--- src/rtl/instr_issue.sv ---
// Instruction FIFO with a waiting/start handshake to the controller and registered decode outputs.
// Optional build macro INSTR_ISSUE_ILLEGAL_DROP_EN drops head words whose opcode is not 110/101.
module instr_issue #(
    parameter int DEPTH = 4
) (
    input  logic                     clk,
    input  logic                     rst,
    input  logic                     in_valid,
    input  logic [15:0]              in_instr,
    output logic                     in_ready,
    input  logic                     waiting,
    output logic                     start,
    output logic [2:0]               opcode,
    output logic [1:0]               ALU_op,
    output logic [1:0]               shift_op,
    output logic [2:0]               rn,
    output logic [2:0]               rd,
    output logic [2:0]               rm,
    output logic [15:0]              sximm8,
    output logic [15:0]              sximm5,
    output logic [$clog2(DEPTH):0]   count,
    output logic                     err_illegal
);

    localparam int AW = $clog2(DEPTH);
    localparam int CW = AW + 1;
    localparam logic [CW-1:0] FULL = CW'(DEPTH);

    typedef enum logic [1:0] {
        IDLE,
        WAIT_BUSY,
        WAIT_DONE
    } state_t;

    state_t          state_q, state_d;
    logic [15:0]     mem_q [DEPTH];
    logic [AW-1:0]   wptr_q, rptr_q;
    logic [CW-1:0]   count_q, count_d;
    logic [15:0]     instr_q;
    logic            start_q;
    logic [15:0]     head;
    logic            head_legal;
    logic            enq, deq, issue, drop;

    assign head     = mem_q[rptr_q];
    assign in_ready = (count_q != FULL);
    assign enq      = in_valid && in_ready;
    assign deq      = issue || drop;

`ifdef INSTR_ISSUE_ILLEGAL_DROP_EN
    logic err_q;
    assign head_legal  = (head[15:13] == 3'b110) || (head[15:13] == 3'b101);
    assign err_illegal = err_q;
`else
    assign head_legal  = 1'b1;
    assign err_illegal = 1'b0;
`endif

    // Issue only from the registered occupancy, so a word written this edge waits one more edge.
    always_comb begin
        state_d = state_q;
        issue   = 1'b0;
        drop    = 1'b0;
        case (state_q)
            IDLE: begin
                if (count_q != '0) begin
                    if (!head_legal) begin
                        drop = 1'b1;
                    end else if (waiting) begin
                        issue   = 1'b1;
                        state_d = WAIT_BUSY;
                    end
                end
            end
            WAIT_BUSY: begin
                if (!waiting) state_d = WAIT_DONE;
            end
            WAIT_DONE: begin
                if (waiting) state_d = IDLE;
            end
            default: state_d = IDLE;
        endcase
    end

    always_comb begin
        count_d = count_q;
        case ({enq, deq})
            2'b10:   count_d = count_q + CW'(1);
            2'b01:   count_d = count_q - CW'(1);
            default: count_d = count_q;
        endcase
    end

    always_ff @(posedge clk) begin
        if (rst) begin
            state_q <= IDLE;
            wptr_q  <= '0;
            rptr_q  <= '0;
            count_q <= '0;
            instr_q <= '0;
            start_q <= 1'b0;
        end else begin
            state_q <= state_d;
            count_q <= count_d;
            start_q <= issue;
            if (enq) wptr_q <= wptr_q + AW'(1);
            if (deq) rptr_q <= rptr_q + AW'(1);
            if (issue) instr_q <= head;
        end
    end

    always_ff @(posedge clk) begin
        if (!rst && enq) mem_q[wptr_q] <= in_instr;
    end

`ifdef INSTR_ISSUE_ILLEGAL_DROP_EN
    always_ff @(posedge clk) begin
        if (rst) err_q <= 1'b0;
        else     err_q <= drop;
    end
`endif

    assign start    = start_q;
    assign count    = count_q;
    assign opcode   = instr_q[15:13];
    assign ALU_op   = instr_q[12:11];
    assign rn       = instr_q[10:8];
    assign rd       = instr_q[7:5];
    assign shift_op = instr_q[4:3];
    assign rm       = instr_q[2:0];
    assign sximm8   = {{8{instr_q[7]}}, instr_q[7:0]};
    assign sximm5   = {{11{instr_q[4]}}, instr_q[4:0]};

endmodule

--- config.mk ---
export PLATFORM = asap7
export DESIGN_NAME = instr_issue
export DESIGN_NICKNAME = d
export VERILOG_FILES = /design/src/rtl/instr_issue.sv
export SDC_FILE = /design/constraint.sdc
export NUM_CORES = 1
export LEC_CHECK = 0
export BUFFER_PORTS_ARGS = -buffer_cell BUFx2_ASAP7_75t_R
export CORE_UTILIZATION = 45
export CORNER = BC
export DETAILED_ROUTE_END_ITERATION = 6
export GPL_ROUTABILITY_DRIVEN = 0
export HOLD_SLACK_MARGIN = 3.0
export PLACE_DENSITY = 0.69
export SLEW_MARGIN = 20
export SYNTH_ARGS = -nofsm -noshare
export SYNTH_HDL_FRONTEND = slang
export SYNTH_SLANG_ARGS = --single-unit
--- constraint.sdc ---
# times in ps, capacitances in fF
create_clock -name clk -period 300 [get_ports clk]
set_input_delay 75 -clock clk [delete_from_list [all_inputs] [get_ports clk]]
set_output_delay 75 -clock clk [all_outputs]
set_load 2 [all_outputs]
Word level (Yosys, flattened, before mapping)
Memories as Yosys holds them, arrays and structs flattened. A register that Yosys moved wholly into a read port is not among the register bits. Cells that the tools add are included.

Word-level logic and storage cells: 37. Memories kept: 1. ROM bits: 0. Latch bits: 0. Bits in registers: 10. Bits in writable memories: 64.

Memories: mem_q (depth 4, bits a word 16, rd ports 1, clocked after Yosys merged registers in 1, wr ports 1, line 36) `logic [15:0] mem_q [DEPTH];`.

Bitwise logic cells: 0. Equality and inequality tests: 9. Add/subtract/negate cells: 4. Multiply operators: 0. Shift operators: 0. Order comparisons: 0. Mux-type cells: 11. Divide/modulo/power cells: 0. Reduce and logical (&&, ||, !) cells: 7.

Operators with widths (number): $mux W2 (4); $ne A2 B2 Y1 const B (4); $pmux W2 S3 (1); $pmux W3 S2 (1); $mux W1 (5); $add A2 B1 Y2 const B (2); $eq A2 B1 Y1 const B (2); $eq A2 B2 Y1 const B (2); $reduce_and A4 Y1 (1); $add A3 B1 Y3 const B (1); $ne A3 B3 Y1 const B (1); $reduce_bool A3 Y1 (1); $sub A3 B1 Y3 const B (1); $logic_and A1 B1 Y1 (2); $logic_not A2 Y1 (1); $reduce_bool A2 Y1 (1); $logic_not A1 Y1 (1).

Depth between registers and ports, before layout
Gate-level depths: netlist of run 1.

Word-level depth: 5. Depth in mapped cells: 7.

Least setup slack after synthesis of run 1
Ideal clock, no wire load.

Path type: input to register. From: in rst. To: mem mem_q[2][10]. Buffers on the path: 2. Stages on the path: 6. Data arrival time: 183.6 ps. Slack: 101.4 ps. Path through: INVx3 OA211x2 BUFx6f NAND3x1 BUFx4f AO21x2.

Longest elaborated chain between the ends: 4.

Ends and longest elaborated chain: start, declared (line 7) `input logic rst,`; $logic_not A1 Y1 (line 113) `if (!rst && enq) mem_q[wptr_q] <= in_instr;`; $logic_and A1 B1 Y1 (line 113); $mux W1 (line 113); $mux W1 (not written as such) (line 113); end, declared (line 36).

No other way between the ends.

Worst setup path in the final report of run 1
From: reg count_q[0] (netlist: count[0]). To: out in_ready.

Longest elaborated chain between the ends: 1.

Ends and longest elaborated chain: start, declared (line 38) `logic [CW-1:0] count_q, count_d;`; start signal, assigned (line 104) `count_q <= count_d;`; $ne A3 B3 Y1 (line 46) `assign in_ready = (count_q != FULL);`; end, declared (line 10) `output logic in_ready,`.

No other way between the ends.

==> impl_metrics.csv, run 1 <==
group,metric,value,unit
run_status,result_of_the_run,"finished clean",
clock_network,cts_hold_repair.buffers,0,
worst_setup_path,worst_setup_path_start_kind,"flop",
global_routing,grt_util_all_layers,0.07840,
sta,grt_setup_unrepaired,"false",
global_routing,grt_first_pass_wirelength,1.968,mm
detailed_routing,postRouteAntennaNets,0,
layout,flow.area_growth_from_synthesis,5.703,%
clock_network,number_of_buffers_added_for_setup_after_cts,0,
yosys,synth_cell_type_count,28,
worst_setup_path,critPathArrivalTime,152,ps
detailed_routing,detail_route.first_pass.iterations,4,
global_routing,pin_count_of_the_biggest_net_entering_global_routing,65,
worst_setup_path,r2r_setup_slack,85,ps
min_path,timing.hold.worst.class,"input port to flop",
yosys,postSynthRegisterBits,90,
worst_setup_path,rr_startpoint,"wptr_q[0]$_SDFFE_PP0P_",
worst_setup_path,total_buffers_and_inverters_traversed_by_the_critical_path,1,
clock_network,worstSkewPairLatency,49,ps
min_path,hold_critical_path_endpoint,"state_q[0]$_SDFFE_PP0P_",
global_routing,grt_remaining_overflow,0,
worst_setup_path,r2r-end,"mem_q[1][11]$_DFFE_PP_",
floorplanning,row_count,44,
clock_network,clock-sinks,90,
floorplanning,initial_utilization,0.4611,
sta,final_hold_viol_count,0,
worst_setup_path,cp_cell_sequence,"NAND2x2, OR2x2, BUFx2",
power,p_leak,42.74,nW
detailed_routing,viasPerCell,6.919,
worst_setup_path,worst_ep_required_time,225,ps
layout,drive_gt1_frac,0.3766,
global_routing,global_route.peak_usage_layer,"M2",
worst_setup_path,critical-path-slowest-cell,"DFFHQNx1_ASAP7_75t_R",
floorplanning,die_area,199.0,µm²
sta,slew_headroom,0.6529,
worst_setup_path,ff2ff_path_depth,4,
detailed_routing,remaining_drc_errors,0,
global_routing,gr-usage-m2,0.1795,
yosys,netlist.area_leader.share,0.3979,
detailed_routing,dr.first_iter.drc_count,135,
clock_network,ctsRootBufferMaster,"BUFx4_ASAP7_75t_R",
worst_setup_path,timing.critical_path.slowest_cell_delay,54,ps
floorplanning,core_area,143.1,µm²
global_routing,grt_pass1_vias,4070,
clock_network,cts_max_level,3,
floorplanning,die_width,14.11,µm
sta,holdWs,37.14,ps
clock_network,cts_buffers,9,
yosys,post_synthesis_instance_area,65.96,µm²
min_path,holdCritStartpoint,"rst",
global_routing,grt.m4_usage,0.02873,
floorplanning,die_h,14.11,µm
layout,antennaDiodeCount,0,
sta,worst_clock_skew,3.879,ps
sta,finalCriticalPeriod,226.6,ps
yosys,synth_top_cell_by_area,"DFFHQNx1_ASAP7_75t_R",
worst_setup_path,worstPathMaxFanout,6,
clock_network,cts_tree,"built",
placed_design,buffer_ports.inserted,72,
layout,fillCellCount,757,
clock_network,gates_resized_cts_repair,0,
power,ir_worst_vdd,4.264,mV
worst_setup_path,setup.worst_path.class,"flop to output pin",
yosys,synth.area.top_cells,"DFFHQNx1_ASAP7_75t_R (40%), AND4x1_ASAP7_75t_R (9.9%), AO21x2_ASAP7_75t_R (9.3%)",
sta,final-max-slew-violation-count,0,
detailed_routing,via_count,4504,
min_path,hold_path_depth,2,
sta,fmax,4.412,GHz
sta,fin_tns_setup,0,ps
global_routing,m3_usage,0.1468,
detailed_routing,avgRoutedWirePerCell,1.917,µm
sta,tightest_slew,111.1,ps
worst_setup_path,crit_family,"flip-flops",
layout,final_net_count,578,
yosys,yosysWarnings,1,
detailed_routing,drt-total-wl,1.248,mm
yosys,synth-seq-area-share,0.3979,
yosys,synth_area_per_cell,0.1226,µm²
yosys,dominantRegCellSynth,"DFFHQNx1_ASAP7_75t_R",
layout,most_frequent_cells_in_the_layout,"INVx1_ASAP7_75t_R (89), DFFHQNx1_ASAP7_75t_R (89), BUFx2_ASAP7_75t_R (75)",
worst_setup_path,critical_path_endpoint_category,"output pin",
floorplanning,floorplan.io_pins,74,
sta,post-route-period-util,0.7555,
yosys,postSynthNetCount,558,
power,power.density_cell_area,19270,mW/mm²
worst_setup_path,cp_startpoint,"count[0]$_SDFFE_PP0P_",
placed_design,dp.final_hpwl,799.1,µm
yosys,async_flop_share,0,
clock_network,clock_tree.buffer_depth,2,
sta,setup-violations-final,0,
yosys,netlist_instances,538,
flow_run,cap_viol_max_count,0,
clock_network,clk_pin_slew,19,ps
## cell families after synthesis
family,Yosys count,synth area share
AND/OR/NAND/NOR,171,0.2489
buffers and inverters,164,0.1687
AO/OA/AOI/OAI,109,0.1766
flip-flops,90,0.3979
XOR/XNOR,3,0.007294
other,1,0.0006631
## metal layers
layer  wire length, µm  vias up
M7                   0        -
M3                 571      284
M2                 495     2349
M1                   -     1815
M5                  45        0
M6                   0        0
M4                 136       56
## per-stage QoR
stage / cell area, µm² / cells / worst slack, ps / utilization / total power, mW
after CTS: 69.72 / 651 / 72.41 / 0.4874 / 1.347
after detailed placement: 67.77 / 635 / 63.15 / 0.4737 / 1.052
after global routing: 69.72 / 651 / 67.06 / 0.4874 / 1.382
after global placement: 67.77 / 635 / 63.33 / 0.4737 / 1.048
final: 69.72 / 651 / 73.36 / 0.4874 / 1.343
after floorplan: 65.96 / 538 / 101.4 / - / 1.019
## flip-flops by register name, indices dropped and copies added, names as in the netlist
| register | flops |
|---|---|
| mem_q | 64 |
| count | 3 |
| state_q | 2 |
| rptr_q | 2 |
| wptr_q | 2 |
| instr_q | 16 |
| start | 1 |
## synth_stat cells (2+ instances only)
library cell          number
BUFx4f_ASAP7_75t_R         5
AND4x1_ASAP7_75t_R        64
AO21x1_ASAP7_75t_R         5
AO21x2_ASAP7_75t_R        60
AND2x2_ASAP7_75t_R         3
DFFHQNx1_ASAP7_75t_R      90
OR3x1_ASAP7_75t_R         21
BUFx2_ASAP7_75t_R         55
OA211x2_ASAP7_75t_R       35
OA21x2_ASAP7_75t_R         7
BUFx12f_ASAP7_75t_R        7
NAND2x1_ASAP7_75t_R       51
OR2x2_ASAP7_75t_R          2
AND3x1_ASAP7_75t_R        21
NAND3x1_ASAP7_75t_R        5
BUFx6f_ASAP7_75t_R         2
INVx1_ASAP7_75t_R         89
BUFx3_ASAP7_75t_R          5
XNOR2x2_ASAP7_75t_R        2
## worst max-delay path by stage
| stage | end | slack, ps | cells past startpoint |
|---|---|---|---|
| 3_3_place_gp | mem_q[3][11]$_DFFE_PP_ | 63 | 5 |
| 4_1_cts | in_ready | 72 | 3 |
| 3_5_place_dp | mem_q[3][5]$_DFFE_PP_ | 63 | 5 |
| 6_report | in_ready | 73 | 3 |
| 5_1_grt | in_ready | 67 | 3 |
| 2_1_floorplan | mem_q[2][10]$_DFFE_PP_ | 101 | 6 |
## power by group
| group | internal (mW) | switching, mW |
|---|---|---|
| sequential | 0.621 | 0.0561 |
| combinational | 0.191 | 0.166 |
| clock | 0.159 | 0.150 |
## layout make-up
type / instances / area [µm²] / share of cell area
clock buffers: 16 / 1.954 / 0.02802
tie cells: 1 / 0.04374 / 0.0006274
multi-input cells: 283 / 28.55 / 0.4095
well taps: 88 / 2.566 / 0.03680
inverters: 90 / 3.966 / 0.05688
repair buffers: 83 / 6.386 / 0.09159
flip-flops and latches: 90 / 26.26 / 0.3766
Note: power is estimated with default switching activity, not from simulation.
==> inputs of run 2 (changes only) <==
--- a/config.mk
+++ b/config.mk
@@ -11,7 +11,7 @@
 export DETAILED_ROUTE_END_ITERATION = 6
 export GPL_ROUTABILITY_DRIVEN = 0
 export HOLD_SLACK_MARGIN = 3.0
-export PLACE_DENSITY = 0.69
+export PLACE_DENSITY = 0.71
 export SLEW_MARGIN = 20
 export SYNTH_ARGS = -nofsm -noshare
 export SYNTH_HDL_FRONTEND = slang
==> constraint.sdc (replaced) <==
# times in ps, capacitances in fF
create_clock -name clk -period 190 [get_ports clk]
set_input_delay 47.5 -clock clk [delete_from_list [all_inputs] [get_ports clk]]
set_output_delay 47.5 -clock clk [all_outputs]
set_load 2 [all_outputs]
==> impl_metrics.csv, run 2 (synthesis results as in run 1) <==
group,metric,value,unit
run_status,result_of_the_run,"finished clean",
detailed_routing,avgRoutedWirePerCell,1.862,µm
sta,tightest_slew,77.90,ps
layout,most_frequent_cells_in_the_layout,"DFFHQNx1_ASAP7_75t_R (89), INVx1_ASAP7_75t_R (85), BUFx2_ASAP7_75t_R (72)",
floorplanning,die_h,14.11,µm
worst_setup_path,worstPathMaxFanout,3,
sta,final-max-slew-violation-count,0,
flow_run,cap_viol_max_count,0,
sta,fmax,5.321,GHz
worst_setup_path,cp_startpoint,"count[1]$_SDFFE_PP0P_",
detailed_routing,dr.first_iter.drc_count,85,
global_routing,grt_remaining_overflow,0,
floorplanning,row_count,44,
worst_setup_path,r2r-end,"mem_q[1][12]$_DFFE_PP_",
global_routing,pin_count_of_the_biggest_net_entering_global_routing,45,
layout,most_common_cell_after_layout_fill_and_taps_aside,"DFFHQNx1_ASAP7_75t_R",
min_path,timing.hold.worst.class,"input port to flop",
clock_network,cts_max_level,3,
floorplanning,floorplan.io_pins,74,
clock_network,clock_tree.buffer_depth,2,
layout,flow.area_growth_from_synthesis,8.643,%
worst_setup_path,rr_startpoint,"count[1]$_SDFFE_PP0P_",
placed_design,detailed_place.area,69.52,µm²
global_routing,grt_pass1_vias,4205,
power,ir_worst_vdd,6.359,mV
detailed_routing,wl_m4,143,µm
floorplanning,die_area,199.0,µm²
placed_design,dp.final_hpwl,833.1,µm
global_routing,grt_util_all_layers,0.07768,
sta,finalCriticalPeriod,187.9,ps
layout,finalInstanceArea,71.66,µm²
floorplanning,die_width,14.11,µm
detailed_routing,remaining_drc_errors,0,
clock_network,clock-sinks,90,
detailed_routing,drt-total-wl,1.244,mm
layout,largest_reg_flops,64,
sta,fin_tns_setup,0,ps
global_routing,grt_first_pass_wirelength,1.983,mm
sta,setup-violations-final,0,
worst_setup_path,worst_setup_path_start_kind,"flop",
worst_setup_path,worst_ep_required_time,143,ps
power,power.density_cell_area,28670,mW/mm²
detailed_routing,viasPerCell,6.819,
worst_setup_path,critical_path_endpoint_category,"output pin",
worst_setup_path,critPathArrivalTime,140,ps
layout,fillCellCount,794,
power,p_leak,45.49,nW
worst_setup_path,worst_setup_path_endpoint,"in_ready",
sta,grt_setup_unrepaired,"true",
detailed_routing,wl_m3,578,µm
worst_setup_path,ff2ff_path_depth,5,
layout,final_net_count,595,
clock_network,worstSkewPairLatency,48,ps
clock_network,cts_tree,"built",
sta,final_hold_viol_count,0,
sta,post-route-period-util,0.9891,
layout,drive_gt1_frac,0.4017,
clock_network,cts_buffers,9,
sta,worst_clock_skew,3.614,ps
detailed_routing,via_count,4555,
detailed_routing,wl_m2,486,µm
layout,largest_register,"mem_q",
worst_setup_path,r2r_setup_slack,9,ps
worst_setup_path,setup.worst_path.class,"flop to output pin",
layout,antennaDiodeCount,0,
clock_network,clk_pin_slew,20,ps
clock_network,ctsRootBufferMaster,"BUFx4_ASAP7_75t_R",
floorplanning,initial_utilization,0.4611,
power,power,2.055,mW
sta,slew_headroom,0.7566,
detailed_routing,detail_route.first_pass.iterations,4,
sta,holdWs,8.892,ps
placed_design,buffer_ports.inserted,72,
detailed_routing,postRouteAntennaNets,0,
floorplanning,core_area,143.1,µm²
run 2: per-stage QoR:
stage | std cells | utilization | worst slack (ps)
detailed placement | 647 | 0.4859 | -0.6993
global placement | 647 | 0.4859 | 0.3126
floorplan | 538 | - | 8.760
CTS | 664 | 0.4978 | -0.3019
finish | 668 | 0.5009 | 2.078
global route | 668 | 0.5009 | -3.460
run 2: layer usage:
| metal | share of wire | global-route usage | vias up |
|---|---|---|---|
| M7 | 0 | 0 | - |
| M4 | 0.11 | 0.02489 | 44 |
| M6 | 0 | 0 | 0 |
| M1 | - | - | 1849 |
| M3 | 0.46 | 0.1534 | 257 |
| M2 | 0.39 | 0.1779 | 2405 |
| M5 | 0.028 | 0.02154 | 0 |
run 2: how the worst min path moves through the flow:
stage	depth (start not counted)	from	to
6_report	2	rst	state_q[0]$_SDFFE_PP0P_
3_3_place_gp	2	instr_q[0]$_SDFFE_PP0P_	instr_q[0]$_SDFFE_PP0P_
3_5_place_dp	2	instr_q[6]$_SDFFE_PP0P_	instr_q[6]$_SDFFE_PP0P_
5_1_grt	2	rst	state_q[0]$_SDFFE_PP0P_
2_1_floorplan	1	rst	state_q[0]$_SDFFE_PP0P_
4_1_cts	2	rst	state_q[0]$_SDFFE_PP0P_
run 2: worst max-delay path: stages (launching register included):
cell	delay (ps)
DFFHQNx1_ASAP7_75t_R	48
NAND2x2_ASAP7_75t_R	16
OR2x2_ASAP7_75t_R	16
BUFx3_ASAP7_75t_R	13
run 2: final cells by class:
class / count / area (µm²) / area share
clock buffer: 14 / 1.371 / 0.01913
clock inverter: 2 / 0.1458 / 0.002035
inverter: 90 / 4.053 / 0.05656
multi-input combinational: 283 / 28.55 / 0.3984
sequential: 90 / 26.26 / 0.3664
tap: 88 / 2.566 / 0.03581
tie: 1 / 0.04374 / 0.0006104
timing repair buffer: 100 / 8.675 / 0.1211
run 2: repair_timing:
action | CTS | global route
setup buffers | 1 | 4
hold buffers | 0 | 0
setup endpoints to repair | 17 | 32
pin swaps | 0 | 1
resized for setup | 6 | 4
gates cloned | 0 | 0
run 2: power by group:
| part | leakage (nW) | internal (mW) | total [mW] | switching [mW] |
|---|---|---|---|---|
| Sequential | 14.5 | 0.981 | 1.06 | 0.0824 |
| Combinational | 29.9 | 0.319 | 0.594 | 0.274 |
| Clock | 1.09 | 0.164 | 0.397 | 0.233 |
| Total | 45.5 | 1.46 | 2.05 | 0.590 |
==> inputs of run 3 (changes only) <==
--- a/config.mk
+++ b/config.mk
@@ -10,6 +10,7 @@
 export CORNER = BC
 export DETAILED_ROUTE_END_ITERATION = 6
 export GPL_ROUTABILITY_DRIVEN = 0
+export GPL_TIMING_DRIVEN = 0
 export HOLD_SLACK_MARGIN = 3.0
 export PLACE_DENSITY = 0.71
 export SLEW_MARGIN = 20
==> impl_metrics.csv, run 3 (synthesis results as in run 1) <==
group,metric,value,unit
worst_setup_path,worst_setup_path_start_kind,"flop",
layout,final_net_count,647,
global_routing,grt_pass1_vias,4361,
power,ir_worst_vdd,6.421,mV
clock_network,cts_tree,"built",
detailed_routing,wl_m2,539,µm
detailed_routing,detail_route.first_pass.iterations,4,
power,p_leak,49.47,nW
sta,final-max-slew-violation-count,0,
worst_setup_path,worst_ep_required_time,143,ps
detailed_routing,dr.first_iter.drc_count,83,
layout,flow.area_growth_from_synthesis,15.87,%
power,power,2.176,mW
layout,most_common_cell_after_layout_fill_and_taps_aside,"BUFx2_ASAP7_75t_R",
layout,antennaDiodeCount,0,
layout,drive_gt1_frac,0.4494,
clock_network,ctsRootBufferMaster,"BUFx4_ASAP7_75t_R",
layout,largest_reg_flops,64,
worst_setup_path,critical_path_endpoint_category,"output pin",
detailed_routing,avgRoutedWirePerCell,1.872,µm
detailed_routing,wl_m4,126,µm
detailed_routing,remaining_drc_errors,0,
detailed_routing,wl_m3,624,µm
worst_setup_path,worstPathMaxFanout,5,
sta,slew_headroom,0.8223,
placed_design,dp.final_hpwl,1.040,mm
run_status,result_of_the_run,"finished, violations left",
sta,finalCriticalPeriod,190.7,ps
clock_network,cts_hold_repair.buffers,0,
floorplanning,die_width,14.11,µm
floorplanning,die_area,199.0,µm²
sta,timing.final.ws_setup,-0.7327,ps
clock_network,clock_tree.buffer_depth,2,
sta,post-route-period-util,1.004,
global_routing,pin_count_of_the_biggest_net_entering_global_routing,15,
min_path,timing.hold.worst.class,"input port to flop",
layout,largest_register,"mem_q",
clock_network,cts_buffers,9,
worst_setup_path,setup.worst_path.class,"flop to output pin",
clock_network,worstSkewPairLatency,48,ps
clock_network,clock-sinks,90,
sta,worst_clock_skew,3.446,ps
sta,grt_setup_unrepaired,"true",
global_routing,grt_first_pass_wirelength,2.110,mm
layout,finalInstanceArea,76.43,µm²
detailed_routing,via_count,4758,
floorplanning,row_count,44,
layout,most_frequent_cells_in_the_layout,"BUFx2_ASAP7_75t_R (121), DFFHQNx1_ASAP7_75t_R (88), INVx1_ASAP7_75t_R (87)",
floorplanning,floorplan.io_pins,74,
detailed_routing,postRouteAntennaNets,0,
sta,fmax,5.243,GHz
detailed_routing,drt-total-wl,1.348,mm
clock_network,clk_pin_slew,18,ps
worst_setup_path,critPathArrivalTime,143,ps
power,power.density_cell_area,28470,mW/mm²
floorplanning,initial_utilization,0.4611,
floorplanning,die_h,14.11,µm
global_routing,grt_remaining_overflow,0,
clock_network,cts_max_level,3,
sta,final_hold_viol_count,0,
run_status,failed_checks,"setup timing",
sta,tightest_slew,56.85,ps
placed_design,buffer_ports.inserted,72,
floorplanning,core_area,143.1,µm²
detailed_routing,topRoutingLayerUsed,"M5",
sta,setup-violations-final,1,
placed_design,detailed_place.area,73.77,µm²
global_routing,grt_util_all_layers,0.08387,
detailed_routing,viasPerCell,6.608,
flow_run,cap_viol_max_count,0,
[run 3: area by class of cell]
class,instances,area (µm²)
Timing Repair Buffer,78,5.861
Buffer,73,7.188
Multi-Input combinational cell,283,28.55
Clock buffer,16,1.881
Inverter,90,4.010
Sequential cell,90,26.27
Tie cell,1,0.04374
Tap cell,88,2.566
Timing Repair inverter,1,0.05832
Fill cell,766,66.63
[run 3: critical path: stages, from the launching register on]
cell and delay, ps:
DFFHQNx2_ASAP7_75t_R 53, NAND2x2_ASAP7_75t_R 13, OR2x2_ASAP7_75t_R 15, BUFx3_ASAP7_75t_R 13
[run 3: power breakdown]
part | internal [mW] | switching, mW
clock network | 0.235 | 0.234
registers | 0.982 | 0.0844
logic | 0.351 | 0.290
[run 3: repair_timing]
action,CTS,global route
gates cloned,0,2
resized for setup,6,10
hold endpoints to repair,0,0
endpoints found under the setup margin,28,52
setup buffers,3,2
pin swaps,0,0
[run 3: path summary, 6_finish.rpt]
| check | from | endpoint | slack (ps) | cells past startpoint |
|---|---|---|---|---|
| worst max-delay path | count[1]$_SDFFE_PP0P_ | in_ready | -0.7 | 3 |
| worst min-delay path | rst | state_q[0]$_SDFFE_PP0P_ | 11 | 2 |
| worst max register to register | count[1]$_SDFFE_PP0P_ | mem_q[3][6]$_DFFE_PP_ | 2 | 7 |
| worst min register to register | instr_q[15]$_SDFFE_PP0P_ | instr_q[15]$_SDFFE_PP0P_ | 45 | 2 |
[run 3: routing by layer]
metal | global-route usage | vias to the layer above
M7 | 0 | -
M6 | 0 | 0
M5 | 0.03358 | 0
M4 | 0.01720 | 53
M3 | 0.1652 | 280
M2 | 0.1923 | 2472
M1 | - | 1953
[run 3: per-stage QoR]
stage | std cells | worst slack, ps | utilization | hold slack (ps) | TNS [ps]
finish | 720 | -0.7327 | 0.5342 | 10.87 | -0.7327
global route | 720 | -6.470 | 0.5342 | 8.800 | -95.15
CTS | 717 | -1.215 | 0.5313 | 9.302 | -1.215
detailed placement | 698 | -15.99 | 0.5157 | 44.65 | -827.8
global placement | 698 | -15.70 | 0.5157 | 44.91 | -875.0
floorplan | 538 | 8.760 | - | 42.76 | 0
